$ cat config.mk
export PLATFORM = ihp-sg13g2
export DESIGN_NAME = coin_return_dispenser_flat
export DESIGN_NICKNAME = d
export VERILOG_FILES = /design/src/rtl/coin_return_dispenser_if.sv /design/src/rtl/coin_return_dispenser.sv /design/src/flat_wrapper.sv
export SDC_FILE = /design/constraint.sdc
export NUM_CORES = 1
export LEC_CHECK = 0
export BUFFER_PORTS_ARGS = -buffer_cell sg13g2_buf_2
export CORE_ASPECT_RATIO = 1.75
export CORE_MARGIN = 20
export CORE_UTILIZATION = 40
export CTS_CLUSTER_SIZE = 6
export DETAILED_ROUTE_END_ITERATION = 10
export PLACE_DENSITY = 0.7
export SKIP_LAST_GASP = 1
export SLEW_MARGIN = 40
export SYNTH_ARGS = -nofsm -noshare
export SYNTH_HDL_FRONTEND = slang
export SYNTH_SLANG_ARGS = --single-unit
$ cat constraint.sdc
create_clock -name clk -period 1.35 [get_ports clk]
set_input_delay 0.27 -clock clk [delete_from_list [all_inputs] [get_ports clk]]
set_output_delay 0.27 -clock clk [all_outputs]
set_load 0.02 [all_outputs]
$ cat src/rtl/coin_return_dispenser_if.sv
// Coin return dispenser bus: refund requests, vend pulse, inventory load,
// hopper handshake and status outputs.
interface coin_return_dispenser_if;
  logic [2:0]  return_coin;
  logic        product;
  logic        load_en;
  logic [7:0]  load_ones;
  logic [7:0]  load_twos;
  logic        eject_done;
  logic        clear_fault;
  logic        eject_one;
  logic        eject_two;
  logic        vend_motor;
  logic        busy;
  logic        fifo_full;
  logic        overflow;
  logic        short_change;
  logic        fault;
  logic [7:0]  ones_left;
  logic [7:0]  twos_left;
  logic [15:0] refund_total;

  modport master (
    output return_coin, product, load_en, load_ones, load_twos,
    output eject_done, clear_fault,
    input  eject_one, eject_two, vend_motor, busy, fifo_full,
    input  overflow, short_change, fault, ones_left, twos_left,
    input  refund_total
  );

  modport slave (
    input  return_coin, product, load_en, load_ones, load_twos,
    input  eject_done, clear_fault,
    output eject_one, eject_two, vend_motor, busy, fifo_full,
    output overflow, short_change, fault, ones_left, twos_left,
    output refund_total
  );
endinterface

$ cat src/rtl/coin_return_dispenser.sv
// Coin return dispenser: refund FIFO, hopper eject FSM and vend motor timer.
// Optional refund statistics counter enabled by DISPENSER_STATS_EN.
module coin_return_dispenser #(
  parameter int FIFO_DEPTH    = 4,
  parameter int EJECT_TIMEOUT = 15,
  parameter int VEND_CYCLES   = 8
) (
  input logic clk,
  input logic reset,
  coin_return_dispenser_if.slave bus
);
  localparam int AW = $clog2(FIFO_DEPTH);
  localparam int CW = AW + 1;
  localparam int TW = $clog2(EJECT_TIMEOUT + 1);
  localparam int VW = $clog2(VEND_CYCLES + 1);

  typedef enum logic [2:0] {
    S_IDLE,
    S_LOAD,
    S_SELECT,
    S_WAIT2,
    S_WAIT1,
    S_FAULT
  } state_t;

  state_t r_state, w_next;

  logic [2:0]    r_mem [FIFO_DEPTH];
  logic [AW-1:0] r_rd, r_wr;
  logic [CW-1:0] r_cnt;
  logic [2:0]    r_rem, w_rem_nxt;
  logic [TW-1:0] r_tmo, w_tmo_nxt;
  logic [7:0]    r_ones, r_twos;
  logic [VW-1:0] r_vend;
  logic          r_ovf, r_short, r_fault;

  logic w_req, w_full, w_empty, w_push, w_pop;
  logic w_zero, w_can2, w_can1, w_none;
  logic w_ej1, w_ej2, w_dec1, w_dec2;
  logic w_set_short, w_set_fault, w_clr_fault;

  assign w_req   = |bus.return_coin;
  assign w_full  = r_cnt == CW'(FIFO_DEPTH);
  assign w_empty = r_cnt == '0;
  assign w_push  = w_req && !w_full;
  assign w_pop   = r_state == S_LOAD;

  always_ff @(posedge clk) begin
    if (w_push) r_mem[r_wr] <= bus.return_coin;
  end

  always_ff @(posedge clk or posedge reset) begin
    if (reset) begin
      r_rd  <= '0;
      r_wr  <= '0;
      r_cnt <= '0;
    end else begin
      if (w_push) r_wr <= r_wr + AW'(1);
      if (w_pop)  r_rd <= r_rd + AW'(1);
      unique case ({w_push, w_pop})
        2'b10:   r_cnt <= r_cnt + CW'(1);
        2'b01:   r_cnt <= r_cnt - CW'(1);
        default: r_cnt <= r_cnt;
      endcase
    end
  end

  // Mutually exclusive SELECT outcomes, in priority order
  assign w_zero = r_rem == 3'd0;
  assign w_can2 = !w_zero && r_rem >= 3'd2 && r_twos != 8'd0;
  assign w_can1 = !w_zero && !w_can2 && r_ones != 8'd0;
  assign w_none = !w_zero && !w_can2 && !w_can1;

  always_comb begin
    w_next      = r_state;
    w_rem_nxt   = r_rem;
    w_tmo_nxt   = r_tmo;
    w_ej1       = 1'b0;
    w_ej2       = 1'b0;
    w_dec1      = 1'b0;
    w_dec2      = 1'b0;
    w_set_short = 1'b0;
    w_set_fault = 1'b0;
    w_clr_fault = 1'b0;
    unique case (r_state)
      S_IDLE: begin
        if (!w_empty || w_push) w_next = S_LOAD;
      end
      S_LOAD: begin
        w_rem_nxt = r_mem[r_rd];
        w_next    = S_SELECT;
      end
      S_SELECT: begin
        w_tmo_nxt = '0;
        unique case (1'b1)
          w_zero: w_next = S_IDLE;
          w_can2: begin
            w_ej2  = 1'b1;
            w_next = S_WAIT2;
          end
          w_can1: begin
            w_ej1  = 1'b1;
            w_next = S_WAIT1;
          end
          w_none: begin
            w_set_short = 1'b1;
            w_rem_nxt   = 3'd0;
            w_next      = S_IDLE;
          end
          default: w_next = S_IDLE;
        endcase
      end
      S_WAIT2, S_WAIT1: begin
        if (bus.eject_done) begin
          w_dec2    = r_state == S_WAIT2;
          w_dec1    = r_state == S_WAIT1;
          w_rem_nxt = r_rem - (w_dec2 ? 3'd2 : 3'd1);
          w_next    = S_SELECT;
        end else if (r_tmo == TW'(EJECT_TIMEOUT - 1)) begin
          w_set_fault = 1'b1;
          w_next      = S_FAULT;
        end else begin
          w_tmo_nxt = r_tmo + TW'(1);
        end
      end
      S_FAULT: begin
        if (bus.clear_fault) begin
          w_clr_fault = 1'b1;
          w_rem_nxt   = 3'd0;
          w_next      = S_IDLE;
        end
      end
      default: w_next = S_IDLE;
    endcase
  end

  always_ff @(posedge clk or posedge reset) begin
    if (reset) begin
      r_state <= S_IDLE;
      r_rem   <= '0;
      r_tmo   <= '0;
      r_ovf   <= 1'b0;
      r_short <= 1'b0;
      r_fault <= 1'b0;
    end else begin
      r_state <= w_next;
      r_rem   <= w_rem_nxt;
      r_tmo   <= w_tmo_nxt;
      r_ovf   <= r_ovf | (w_req && w_full);
      r_short <= r_short | w_set_short;
      if (w_set_fault)      r_fault <= 1'b1;
      else if (w_clr_fault) r_fault <= 1'b0;
    end
  end

  // A load strobe overrides any coincident decrement
  always_ff @(posedge clk or posedge reset) begin
    if (reset) begin
      r_ones <= '0;
      r_twos <= '0;
    end else if (bus.load_en) begin
      r_ones <= bus.load_ones;
      r_twos <= bus.load_twos;
    end else begin
      if (w_dec1 && r_ones != 8'd0) r_ones <= r_ones - 8'd1;
      if (w_dec2 && r_twos != 8'd0) r_twos <= r_twos - 8'd1;
    end
  end

  always_ff @(posedge clk or posedge reset) begin
    if (reset) begin
      r_vend <= '0;
    end else if (bus.product) begin
      r_vend <= VW'(VEND_CYCLES);
    end else if (r_vend != '0) begin
      r_vend <= r_vend - VW'(1);
    end
  end

`ifdef DISPENSER_STATS_EN
  logic [15:0] r_total;
  logic [16:0] w_sum;

  assign w_sum = {1'b0, r_total}
               + (w_dec2 ? 17'd2 : (w_dec1 ? 17'd1 : 17'd0));

  always_ff @(posedge clk or posedge reset) begin
    if (reset) r_total <= '0;
    else       r_total <= w_sum[16] ? 16'hFFFF : w_sum[15:0];
  end

  assign bus.refund_total = r_total;
`else
  assign bus.refund_total = '0;
`endif

  assign bus.eject_one    = w_ej1;
  assign bus.eject_two    = w_ej2;
  assign bus.vend_motor   = r_vend != '0;
  assign bus.busy         = (r_state != S_IDLE) || !w_empty;
  assign bus.fifo_full    = w_full;
  assign bus.overflow     = r_ovf;
  assign bus.short_change = r_short;
  assign bus.fault        = r_fault;
  assign bus.ones_left    = r_ones;
  assign bus.twos_left    = r_twos;
endmodule

$ cat src/flat_wrapper.sv
// flat-port wrapper written by rule: the top's interface ports become plain ports
module coin_return_dispenser_flat 
#(
  parameter int FIFO_DEPTH    = 4,
  parameter int EJECT_TIMEOUT = 15,
  parameter int VEND_CYCLES   = 8
)
  (clk, reset, bus_return_coin, bus_product, bus_load_en, bus_load_ones, bus_load_twos, bus_eject_done, bus_clear_fault, bus_eject_one, bus_eject_two, bus_vend_motor, bus_busy, bus_fifo_full, bus_overflow, bus_short_change, bus_fault, bus_ones_left, bus_twos_left, bus_refund_total);
  coin_return_dispenser_if bus_i ();
  input logic clk;
  input logic reset;
  input wire logic [$bits(bus_i.return_coin)-1:0] bus_return_coin;
  input wire logic [$bits(bus_i.product)-1:0] bus_product;
  input wire logic [$bits(bus_i.load_en)-1:0] bus_load_en;
  input wire logic [$bits(bus_i.load_ones)-1:0] bus_load_ones;
  input wire logic [$bits(bus_i.load_twos)-1:0] bus_load_twos;
  input wire logic [$bits(bus_i.eject_done)-1:0] bus_eject_done;
  input wire logic [$bits(bus_i.clear_fault)-1:0] bus_clear_fault;
  output wire logic [$bits(bus_i.eject_one)-1:0] bus_eject_one;
  output wire logic [$bits(bus_i.eject_two)-1:0] bus_eject_two;
  output wire logic [$bits(bus_i.vend_motor)-1:0] bus_vend_motor;
  output wire logic [$bits(bus_i.busy)-1:0] bus_busy;
  output wire logic [$bits(bus_i.fifo_full)-1:0] bus_fifo_full;
  output wire logic [$bits(bus_i.overflow)-1:0] bus_overflow;
  output wire logic [$bits(bus_i.short_change)-1:0] bus_short_change;
  output wire logic [$bits(bus_i.fault)-1:0] bus_fault;
  output wire logic [$bits(bus_i.ones_left)-1:0] bus_ones_left;
  output wire logic [$bits(bus_i.twos_left)-1:0] bus_twos_left;
  output wire logic [$bits(bus_i.refund_total)-1:0] bus_refund_total;
  assign bus_i.return_coin = bus_return_coin;
  assign bus_i.product = bus_product;
  assign bus_i.load_en = bus_load_en;
  assign bus_i.load_ones = bus_load_ones;
  assign bus_i.load_twos = bus_load_twos;
  assign bus_i.eject_done = bus_eject_done;
  assign bus_i.clear_fault = bus_clear_fault;
  assign bus_eject_one = bus_i.eject_one;
  assign bus_eject_two = bus_i.eject_two;
  assign bus_vend_motor = bus_i.vend_motor;
  assign bus_busy = bus_i.busy;
  assign bus_fifo_full = bus_i.fifo_full;
  assign bus_overflow = bus_i.overflow;
  assign bus_short_change = bus_i.short_change;
  assign bus_fault = bus_i.fault;
  assign bus_ones_left = bus_i.ones_left;
  assign bus_twos_left = bus_i.twos_left;
  assign bus_refund_total = bus_i.refund_total;
  coin_return_dispenser #(.FIFO_DEPTH(FIFO_DEPTH), .EJECT_TIMEOUT(EJECT_TIMEOUT), .VEND_CYCLES(VEND_CYCLES)) u_core (.clk(clk), .reset(reset), .bus(bus_i));
endmodule
==> results.py, run 1 <==
metrics = {
    "run_status": {
        "status": "complete, no violations",
    },
    "power_and_ir_drop": {
        "power.clock.fraction_pct": 14.7,
        "swShare_pct": 28.0,
        "pwr-share-seq_pct": 53.0,
        "power.density_nw_per_um2": 949,
        "p_sw_mw": 1.67,
        "combPwrFrac_pct": 32.4,
        "p_leak_nw": 438,
        "p_int_mw": 4.31,
        "total_power_mw": 5.98,
        "vdd_drop_max_mv": 10.2,
    },
    "routing": {
        "dr_total_vias": 2432,
        "routed_wirelength_mm": 10.5,
        "first_iter_violations": 120,
        "route.detailed.drc": 0,
        "wire_per_inst_um": 25.2,
        "ant_nets": 0,
        "via_per_inst": 5.83,
        "drt_first_pass_iters": 4,
    },
    "die": {
        "rows": 39,
        "pin_count": 65,
        "nWellTaps": 0,
        "start_util_pct": 41.6,
        "fp.dieH_um": 193,
        "core_um2": 12800,
        "die-area_um2": 24500,
        "die_w_um": 127,
    },
    "min_path": {
        "hp-class": "in2reg",
        "holdPathStages": 2,
    },
    "worst_setup_path": {
        "slowest_stage": "nand3_1",
        "path_cells": "nor2b_2 -> nand3_1 -> nor4_1 -> xnor2_1 -> o21ai_1",
        "required_ns": 1.40,
        "start_kind": "flip-flop",
        "cp_max_fo": 7,
        "cp.arrival_ns": 1.34,
        "crit_path_end_kind": "flip-flop",
        "worstSetupPathType": "reg2reg",
        "cpPeakStageDelay_ns": 0.26,
        "cp_top_family": "simple AND/OR/NAND/NOR gates",
        "reg2reg_slack_ns": 0.06,
        "worstRegToRegCells": 5,
        "cp.depth": 5,
        "path_buf_inv": 0,
    },
    "clock_tree": {
        "clkLatencyLatePin_ns": 0.18,
        "numCtsBuffers": 9,
        "root_buffer": "buf_8",
        "clockBufferDepth": 2,
        "hold_buffers": 0,
        "cts_sinks": 52,
        "htree_levels": 3,
        "path_clk_slew_ns": 0.03,
        "cts_tree": "built",
    },
    "timing": {
        "drv_fanout": 0,
        "slew_headroom_pct": 88.7,
        "max_freq_ghz": 0.775,
        "tns_ns": 0,
        "finalCritPeriodShare_pct": 95.5,
        "setup_ws_ns": 0.0604,
        "setup_viol": 0,
        "fin_hold_ws_ns": 0.232,
        "layout_min_cycle_time_ns": 1.29,
        "finalClockSkew_ns": 0.00585,
        "finalMaxSlewViolations": 0,
        "grt_setup_unrepaired": "true",
        "hold_viol": 0,
        "worst_slew_pin_slew_ns": 0.284,
    },
    "place": {
        "pre_cts_ws_ns": 0.0802,
        "dp.cells": 391,
        "place.gp.congestion": 0.531,
        "placed_area_um2": 5940,
        "detailed_place_hpwl_mm": 8.42,
        "port_buffers": 48,
    },
    "cells_and_area": {
        "stdcell_area_um2": 6310,
        "multi_input_area_um2": 2480,
        "antenna_cells": 0,
        "final_nets": 440,
        "fin_cells": 417,
        "seqCellArea_um2": 2560,
        "layout_commonest_cell": "buf_2",
        "final_util_pct": 49.2,
        "final_cell_mix": "50 x buf_2, 47 x dfrbpq_1, 33 x buf_1, 32 x o21ai_1, 26 x nand2_1",
        "drive_gt1_share_pct": 18.7,
        "n_fill_cell": 751,
        "area_growth_pct": 18.2,
    },
    "grt": {
        "grt_max_degree": 9,
        "grt_overflow": 0,
        "antenna_found_initial": 0,
        "grt_usage_pct": 5.95,
        "grt_pass1_wl_mm": 15.8,
        "grt_pass1_vias": 2410,
    },
    "synth": {
        "syn_area_per_cell_um2": 16.8,
        "synthDistinctLibCells": 36,
        "ys_seq_area_share_pct": 47.8,
        "synth_flop_cell": "dfrbpq_1",
        "synth_seq_cells": 52,
        "yosys_warnings": 1,
        "syn_inst": 318,
        "syn_area_um2": 5330,
    },
    "run": {
        "drv_cap": 0,
    },
}
[registers in the layout, summed over array words and instances, names as in the netlist]
| name | count |
|---|---|
| u_core.r_mem | 12 |
| u_core.bus.ones_left | 8 |
| u_core.bus.twos_left | 8 |
| u_core.r_tmo | 4 |
| u_core.r_vend | 4 |
| u_core.r_cnt | 3 |
| u_core.r_rem | 3 |
| u_core.r_state | 3 |
| u_core.r_rd | 2 |
| u_core.r_wr | 2 |
| u_core.bus.fault | 1 |
| u_core.bus.overflow | 1 |
| u_core.bus.short_change | 1 |
[synth_stat cells (3+ instances only)]
library cell   n  area (µm²)
nand3_1       12         109
a21o_1         4        50.8
dfrbpq_1      52        2550
buf_2          3        27.2
nor3_1         4        36.3
nand2_1       26         189
nand4_1        5        54.4
nand2b_1      12         109
nor4_1         6        65.3
or2_1          7        63.5
a21oi_1       22         200
mux2_1        20         363
xnor2_1       13         189
buf_1         22         160
a22oi_1        7        75.9
nand3b_1       3        38.1
inv_1         12        65.3
nor2_1        16         116
xor2_1         8         116
and2_1         7        63.5
nor2b_1        6        54.4
o21ai_1       32         290
nor4_2         3        65.3
[metal layers]
metal | wire (µm) | vias to the layer above | global-route usage (%)
Metal5 | 0 | - | 0
Metal2 | 6200 | 1083 | 16.3
Metal3 | 4080 | 44 | 8.35
Metal1 | - | 1305 | -
Metal4 | 220 | 0 | 0.0963
[power groups by stage]
| stage | clock, mW | sequential (mW) | combinational (mW) |
|---|---|---|---|
| finish | 0.877 | 3.17 | 1.94 |
| floorplan | 0 | 3.10 | 1.52 |
| detailed placement | 0 | 3.19 | 1.88 |
| CTS | 0.903 | 3.17 | 1.91 |
| global placement | 0 | 3.17 | 1.85 |
| global route | 0.957 | 3.23 | 2.12 |
[cell families after synthesis]
group / synth area share, %
multiplexers: 8.23
flip-flops: 47.8
AND/OR/NAND/NOR: 20.1
other: 0.272
AO/OA/AOI/OAI: 12.4
XOR/XNOR: 5.71
buffers and inverters: 5.58
[final cells by class]
class | count | area share (%)
clock buffers | 9 | 3.37
tie cells | 28 | 3.22
inverters | 12 | 1.04
multi-input cells | 226 | 39.4
clock inverters | 4 | 0.345
repair buffers | 86 | 12.1
flip-flops and latches | 52 | 40.5
[worst paths after layout]
check | start | end
setup / recovery | u_core.r_state[0] | u_core.bus.twos_left[5]
hold / removal | bus_product | u_core.r_vend[2]
setup reg to reg | u_core.r_state[0] | u_core.bus.twos_left[5]
hold reg to reg | u_core.bus.overflow | u_core.bus.overflow
max in group asynchronous | reset | u_core.bus.twos_left[6]
min in group asynchronous | reset | u_core.bus.ones_left[7]
[what timing repair did]
action,CTS,global route
resized for setup,0,9
pin swaps,2,6
setup buffers,7,7
gates cloned,0,0
endpoints found under the setup margin,2,5
Note: power is estimated with default switching activity, not from simulation.
==> run 2, diff against run 1 <==
--- a/config.mk
+++ b/config.mk
@@ -11,7 +11,6 @@
 export CORE_UTILIZATION = 40
 export CTS_CLUSTER_SIZE = 6
 export DETAILED_ROUTE_END_ITERATION = 10
-export PLACE_DENSITY = 0.7
 export SKIP_LAST_GASP = 1
 export SLEW_MARGIN = 40
 export SYNTH_ARGS = -nofsm -noshare
==> results.py, run 2 (synthesis gave the netlist of run 1 again) <==
metrics = {
    "worst_setup_path": {
        "reg2reg_from": "u_core.r_state[0]",
        "start_kind": "flip-flop",
        "required_ns": 1.08,
        "worstSetupPathType": "reg2out",
        "crit_path_end_kind": "output pin",
        "worstRegToRegCells": 6,
        "reg2reg_to": "u_core.bus.twos_left[3]",
        "reg2reg_slack_ns": 0.14,
        "cp.arrival_ns": 1.02,
        "cp_max_fo": 2,
    },
    "timing": {
        "setup_viol": 0,
        "hold_viol": 0,
        "layout_min_cycle_time_ns": 1.29,
        "finalClockSkew_ns": 0.00250,
        "grt_setup_unrepaired": "true",
        "drv_fanout": 0,
        "max_freq_ghz": 0.778,
        "worst_slew_pin_slew_ns": 0.258,
        "finalMaxSlewViolations": 0,
        "finalCritPeriodShare_pct": 95.3,
        "slew_headroom_pct": 89.7,
    },
    "power_and_ir_drop": {
        "power.clock.fraction_pct": 14.5,
        "pwr-share-seq_pct": 53.0,
        "vdd_drop_max_mv": 7.35,
        "swShare_pct": 28.0,
        "power.density_nw_per_um2": 953,
        "p_leak_nw": 436,
        "p_sw_mw": 1.67,
        "combPwrFrac_pct": 32.5,
        "p_int_mw": 4.29,
    },
    "routing": {
        "via_per_inst": 5.87,
        "first_iter_violations": 103,
        "wire_per_inst_um": 25.0,
        "metal2Wirelength_mm": 6.27,
        "drt_first_pass_iters": 4,
        "route.detailed.drc": 0,
        "dr_wl_metal3_mm": 3.88,
        "wl_metal4_um": 254,
        "routed_wirelength_mm": 10.4,
        "ant_nets": 0,
        "dr_total_vias": 2447,
    },
    "die": {
        "die_w_um": 127,
        "pin_count": 65,
        "core_um2": 12800,
        "die-area_um2": 24500,
        "fp.dieH_um": 193,
        "start_util_pct": 41.6,
        "nWellTaps": 0,
        "rows": 39,
    },
    "cells_and_area": {
        "final_util_pct": 48.8,
        "multi_input_area_um2": 2480,
        "final_nets": 440,
        "seqCellArea_um2": 2550,
        "n_fill_cell": 774,
        "drive_gt1_share_pct": 16.3,
        "layout_commonest_cell": "dfrbpq_1",
        "regMostFlops": "u_core.r_mem",
        "antenna_cells": 0,
        "area_growth_pct": 17.1,
        "largest_reg_flops": 12,
        "stdcell_area_um2": 6250,
        "final_cell_mix": "52 x dfrbpq_1, 48 x buf_2, 37 x buf_1, 32 x o21ai_1, 26 x nand2_1",
    },
    "min_path": {
        "holdPathStages": 2,
        "hp-class": "in2reg",
        "hold_end": "u_core.r_vend[2]",
        "min_from": "bus_product",
    },
    "clock_tree": {
        "clockBufferDepth": 2,
        "path_clk_slew_ns": 0.03,
        "cts_sinks": 52,
        "root_buffer": "buf_8",
        "cts_tree": "built",
        "numCtsBuffers": 9,
        "clkLatencyLatePin_ns": 0.17,
        "htree_levels": 3,
    },
    "grt": {
        "grt_overflow": 0,
        "antenna_found_initial": 0,
        "grt_pass1_wl_mm": 15.9,
        "grt_pass1_vias": 2430,
        "grt_usage_pct": 5.87,
        "grt_max_degree": 9,
    },
    "place": {
        "placed_area_um2": 5990,
        "place.gp.congestion": 0.519,
        "port_buffers": 48,
        "detailed_place_hpwl_mm": 8.55,
    },
    "run": {
        "drv_cap": 0,
    },
    "run_status": {
        "status": "complete, no violations",
    },
}
[run 2: final cells by class]
cell class	instances	area share (%)
Clock buffer	9	3.40
Clock inverter	4	0.349
Inverter	12	1.05
Multi-Input combinational cell	226	39.7
Sequential cell	52	40.8
Tie cell	28	3.25
Timing Repair Buffer	86	11.5
[run 2: power by group through the flow]
| stage | Combinational (mW) | Clock, mW | Sequential, mW |
|---|---|---|---|
| after floorplan | 1.52 | 0 | 3.10 |
| after global placement | 1.90 | 0 | 3.16 |
| after detailed placement | 1.93 | 0 | 3.18 |
| after CTS | 1.94 | 0.894 | 3.16 |
| after global routing | 2.13 | 0.947 | 3.21 |
| final | 1.93 | 0.866 | 3.15 |
[run 2: how the worst max path moves through the flow]
stage | depth (start not counted) | end | startpoint
finish | 6 | bus_eject_one | u_core.bus.twos_left[3]
global route | 6 | bus_eject_one | u_core.bus.twos_left[3]
CTS | 6 | bus_eject_one | u_core.bus.twos_left[3]
detailed placement | 6 | u_core.r_mem[1][1] | bus_return_coin[0]
global placement | 7 | u_core.r_state[2] | bus_return_coin[0]
floorplan | 1 | u_core.bus.fault | reset
[run 2: critical path, stage by stage (launching register included)]
cell and delay, ns:
dfrbpq_1 0.19, nor4_2 0.18, nand4_1 0.13, o21ai_1 0.08, nand3_1 0.13, inv_1 0.05, buf_2 0.10
[run 2: what timing repair did]
action / 4_1_cts / 5_1_grt
resized for setup: 0 / 1
pin swaps: 3 / 1
setup buffers: 1 / 1
hold buffers: 0 / 0
setup endpoints to repair: 1 / 1
endpoints found under the hold margin: 0 / 0
gates cloned: 0 / 0
[run 2: layer usage]
metal | global-route usage [%] | vias up | part of all wire, %
Metal2 | 16.6 | 1079 | 60
Metal5 | 0 | - | 0.067
Metal4 | 0.154 | 2 | 2.4
Metal1 | - | 1315 | -
Metal3 | 7.83 | 51 | 37
[run 2: per-stage QoR]
stage               instances  setup WS, ns  power [mW]  hold slack [ns]  TNS (ns)
CTS                       416       0.00884        5.99            0.227         0
global route              417       -0.0247        6.28            0.231   -0.0247
finish                    417        0.0639        5.95            0.236         0
detailed placement        402        0.0891        5.10            0.283         0
floorplan                 344         0.176        4.62            0.276         0
global placement          402         0.104        5.06            0.276         0
==> run 3, diff against run 2 <==
--- a/config.mk
+++ b/config.mk
@@ -6,7 +6,6 @@
 export NUM_CORES = 1
 export LEC_CHECK = 0
 export BUFFER_PORTS_ARGS = -buffer_cell sg13g2_buf_2
-export CORE_ASPECT_RATIO = 1.75
 export CORE_MARGIN = 20
 export CORE_UTILIZATION = 40
 export CTS_CLUSTER_SIZE = 6
==> results.py, run 3 (synthesis gave the netlist of run 1 again) <==
metrics = {
    "run_status": {
        "status": "finished with violations",
        "violations": "setup timing",
    },
    "cells_and_area": {
        "largest_reg_flops": 12,
        "final_cell_mix": "51 x buf_2, 46 x dfrbpq_1, 33 x buf_1, 32 x o21ai_1, 26 x nand2_1",
        "final_nets": 441,
        "seqCellArea_um2": 2560,
        "layout_commonest_cell": "buf_2",
        "drive_gt1_share_pct": 19.4,
        "area_growth_pct": 17.0,
        "antenna_cells": 0,
        "n_fill_cell": 772,
        "regMostFlops": "u_core.r_mem",
        "stdcell_area_um2": 6240,
        "multi_input_area_um2": 2490,
    },
    "timing": {
        "worst_slew_pin_slew_ns": 0.240,
        "max_freq_ghz": 0.720,
        "hold_viol": 0,
        "slew_headroom_pct": 90.4,
        "layout_min_cycle_time_ns": 1.39,
        "finalClockSkew_ns": 0.00535,
        "drv_fanout": 0,
        "setup_viol": 1,
        "finalCritPeriodShare_pct": 103,
        "setup_ws_ns": -0.0398,
        "finalMaxSlewViolations": 0,
        "grt_setup_unrepaired": "true",
    },
    "power_and_ir_drop": {
        "vdd_drop_max_mv": 15.9,
        "pwr-share-seq_pct": 55.1,
        "total_power_mw": 5.74,
        "power.clock.fraction_pct": 10.2,
        "p_leak_nw": 424,
        "combPwrFrac_pct": 34.6,
        "power.density_nw_per_um2": 919,
        "swShare_pct": 28.6,
        "p_int_mw": 4.10,
        "p_sw_mw": 1.64,
    },
    "worst_setup_path": {
        "cp_max_fo": 2,
        "start_kind": "flip-flop",
        "cp.arrival_ns": 1.12,
        "worstSetupPathType": "reg2out",
        "crit_path_end_kind": "output pin",
        "required_ns": 1.08,
        "worstRegToRegCells": 10,
    },
    "die": {
        "die-area_um2": 24200,
        "start_util_pct": 42.2,
        "pin_count": 65,
        "die_w_um": 155,
        "nWellTaps": 0,
        "rows": 29,
        "core_um2": 12600,
        "fp.dieH_um": 155,
    },
    "place": {
        "detailed_place_hpwl_mm": 7.99,
        "place.gp.congestion": 0.495,
        "placed_area_um2": 5950,
        "pre_cts_ws_ns": 0.0768,
        "port_buffers": 48,
    },
    "clock_tree": {
        "clockBufferDepth": 2,
        "htree_levels": 3,
        "cts_sinks": 52,
        "hold_buffers": 0,
        "cts_tree": "built",
        "path_clk_slew_ns": 0.05,
        "clkLatencyLatePin_ns": 0.23,
        "numCtsBuffers": 9,
        "root_buffer": "buf_4",
    },
    "routing": {
        "drt_first_pass_iters": 4,
        "route.detailed.drc": 0,
        "first_iter_violations": 139,
        "routed_wirelength_mm": 10.1,
        "ant_nets": 0,
        "via_per_inst": 5.77,
        "dr_total_vias": 2411,
        "wire_per_inst_um": 24.1,
    },
    "min_path": {
        "hp-class": "in2reg",
        "holdPathStages": 2,
    },
    "grt": {
        "grt_usage_pct": 5.69,
        "grt_max_degree": 9,
        "grt_overflow": 0,
        "grt_pass1_wl_mm": 15.7,
        "antenna_found_initial": 0,
        "grt_pass1_vias": 2486,
    },
    "run": {
        "drv_cap": 0,
    },
}
==> run 3: cell count changes in the layout (fill, tap and decap cells not counted), moves of 3 or more <==
cell,previous run,this run
buf_8,9,3
buf_1,37,33
dfrbpq_1,52,46
dfrbpq_2,0,6
buf_4,1,9
buf_2,48,51
==> run 3: power groups by stage <==
stage	Combinational (mW)	Sequential, mW	Clock (mW)
final	1.99	3.16	0.587
after global routing	2.17	3.22	0.661
after CTS	1.94	3.16	0.607
after detailed placement	1.89	3.17	0
after global placement	1.86	3.16	0
after floorplan	1.52	3.10	0
==> run 3: worst paths after layout <==
kind,slack (ns),from,end
worst min-delay path,0.17,bus_product,u_core.r_vend[2]
worst max-delay path,-0.04,u_core.bus.twos_left[2],bus_eject_one
worst min register to register,0.29,u_core.bus.short_change,u_core.bus.short_change
min in group asynchronous,0.35,reset,u_core.r_vend[2]
max in group asynchronous,0.62,reset,u_core.bus.short_change
worst max register to register,0.08,u_core.bus.twos_left[2],u_core.r_state[2]
==> run 3: area by class of cell <==
cell class                 count  area share [%]
inverter                      12            1.05
tie                           28            3.25
multi-input combinational    226            39.9
timing repair buffer          87            12.4
clock buffer                   9            2.09
clock inverter                 4           0.349
sequential                    52            41.0
==> run 3: layer usage <==
| layer | up-vias | wire length, µm | GRT usage (%) |
|---|---|---|---|
| Metal3 | 33 | 4530 | 9.05 |
| Metal5 | - | 0 | 0 |
| Metal1 | 1306 | - | - |
| Metal4 | 0 | 125 | 0 |
| Metal2 | 1072 | 5410 | 14.4 |
==> run 3: metrics by stage <==
| step | std cells | hold slack, ns | TNS [ns] | util, % |
|---|---|---|---|---|
| floorplan | 344 | 0.276 | 0 | - |
| detailed placement | 393 | 0.277 | 0 | 47.1 |
| CTS | 415 | 0.164 | -0.0177 | 49.1 |
| global placement | 393 | 0.277 | 0 | 47.1 |
| finish | 418 | 0.170 | -0.0398 | 49.4 |
| global route | 418 | 0.172 | -0.170 | 49.4 |
==> run 3: what timing repair did <==
action	CTS	global route
setup buffers	9	6
gates resized for setup	6	6
pin swaps	3	2
setup endpoints to repair	3	4
==> run 3: worst max-delay path, stage by stage, from the launching register on <==
cell and delay [ns]:
dfrbpq_2 0.20, nor4_2 0.17, nand4_1 0.12, o21ai_1 0.08, nand3_1 0.15, inv_1 0.08, buf_8 0.09
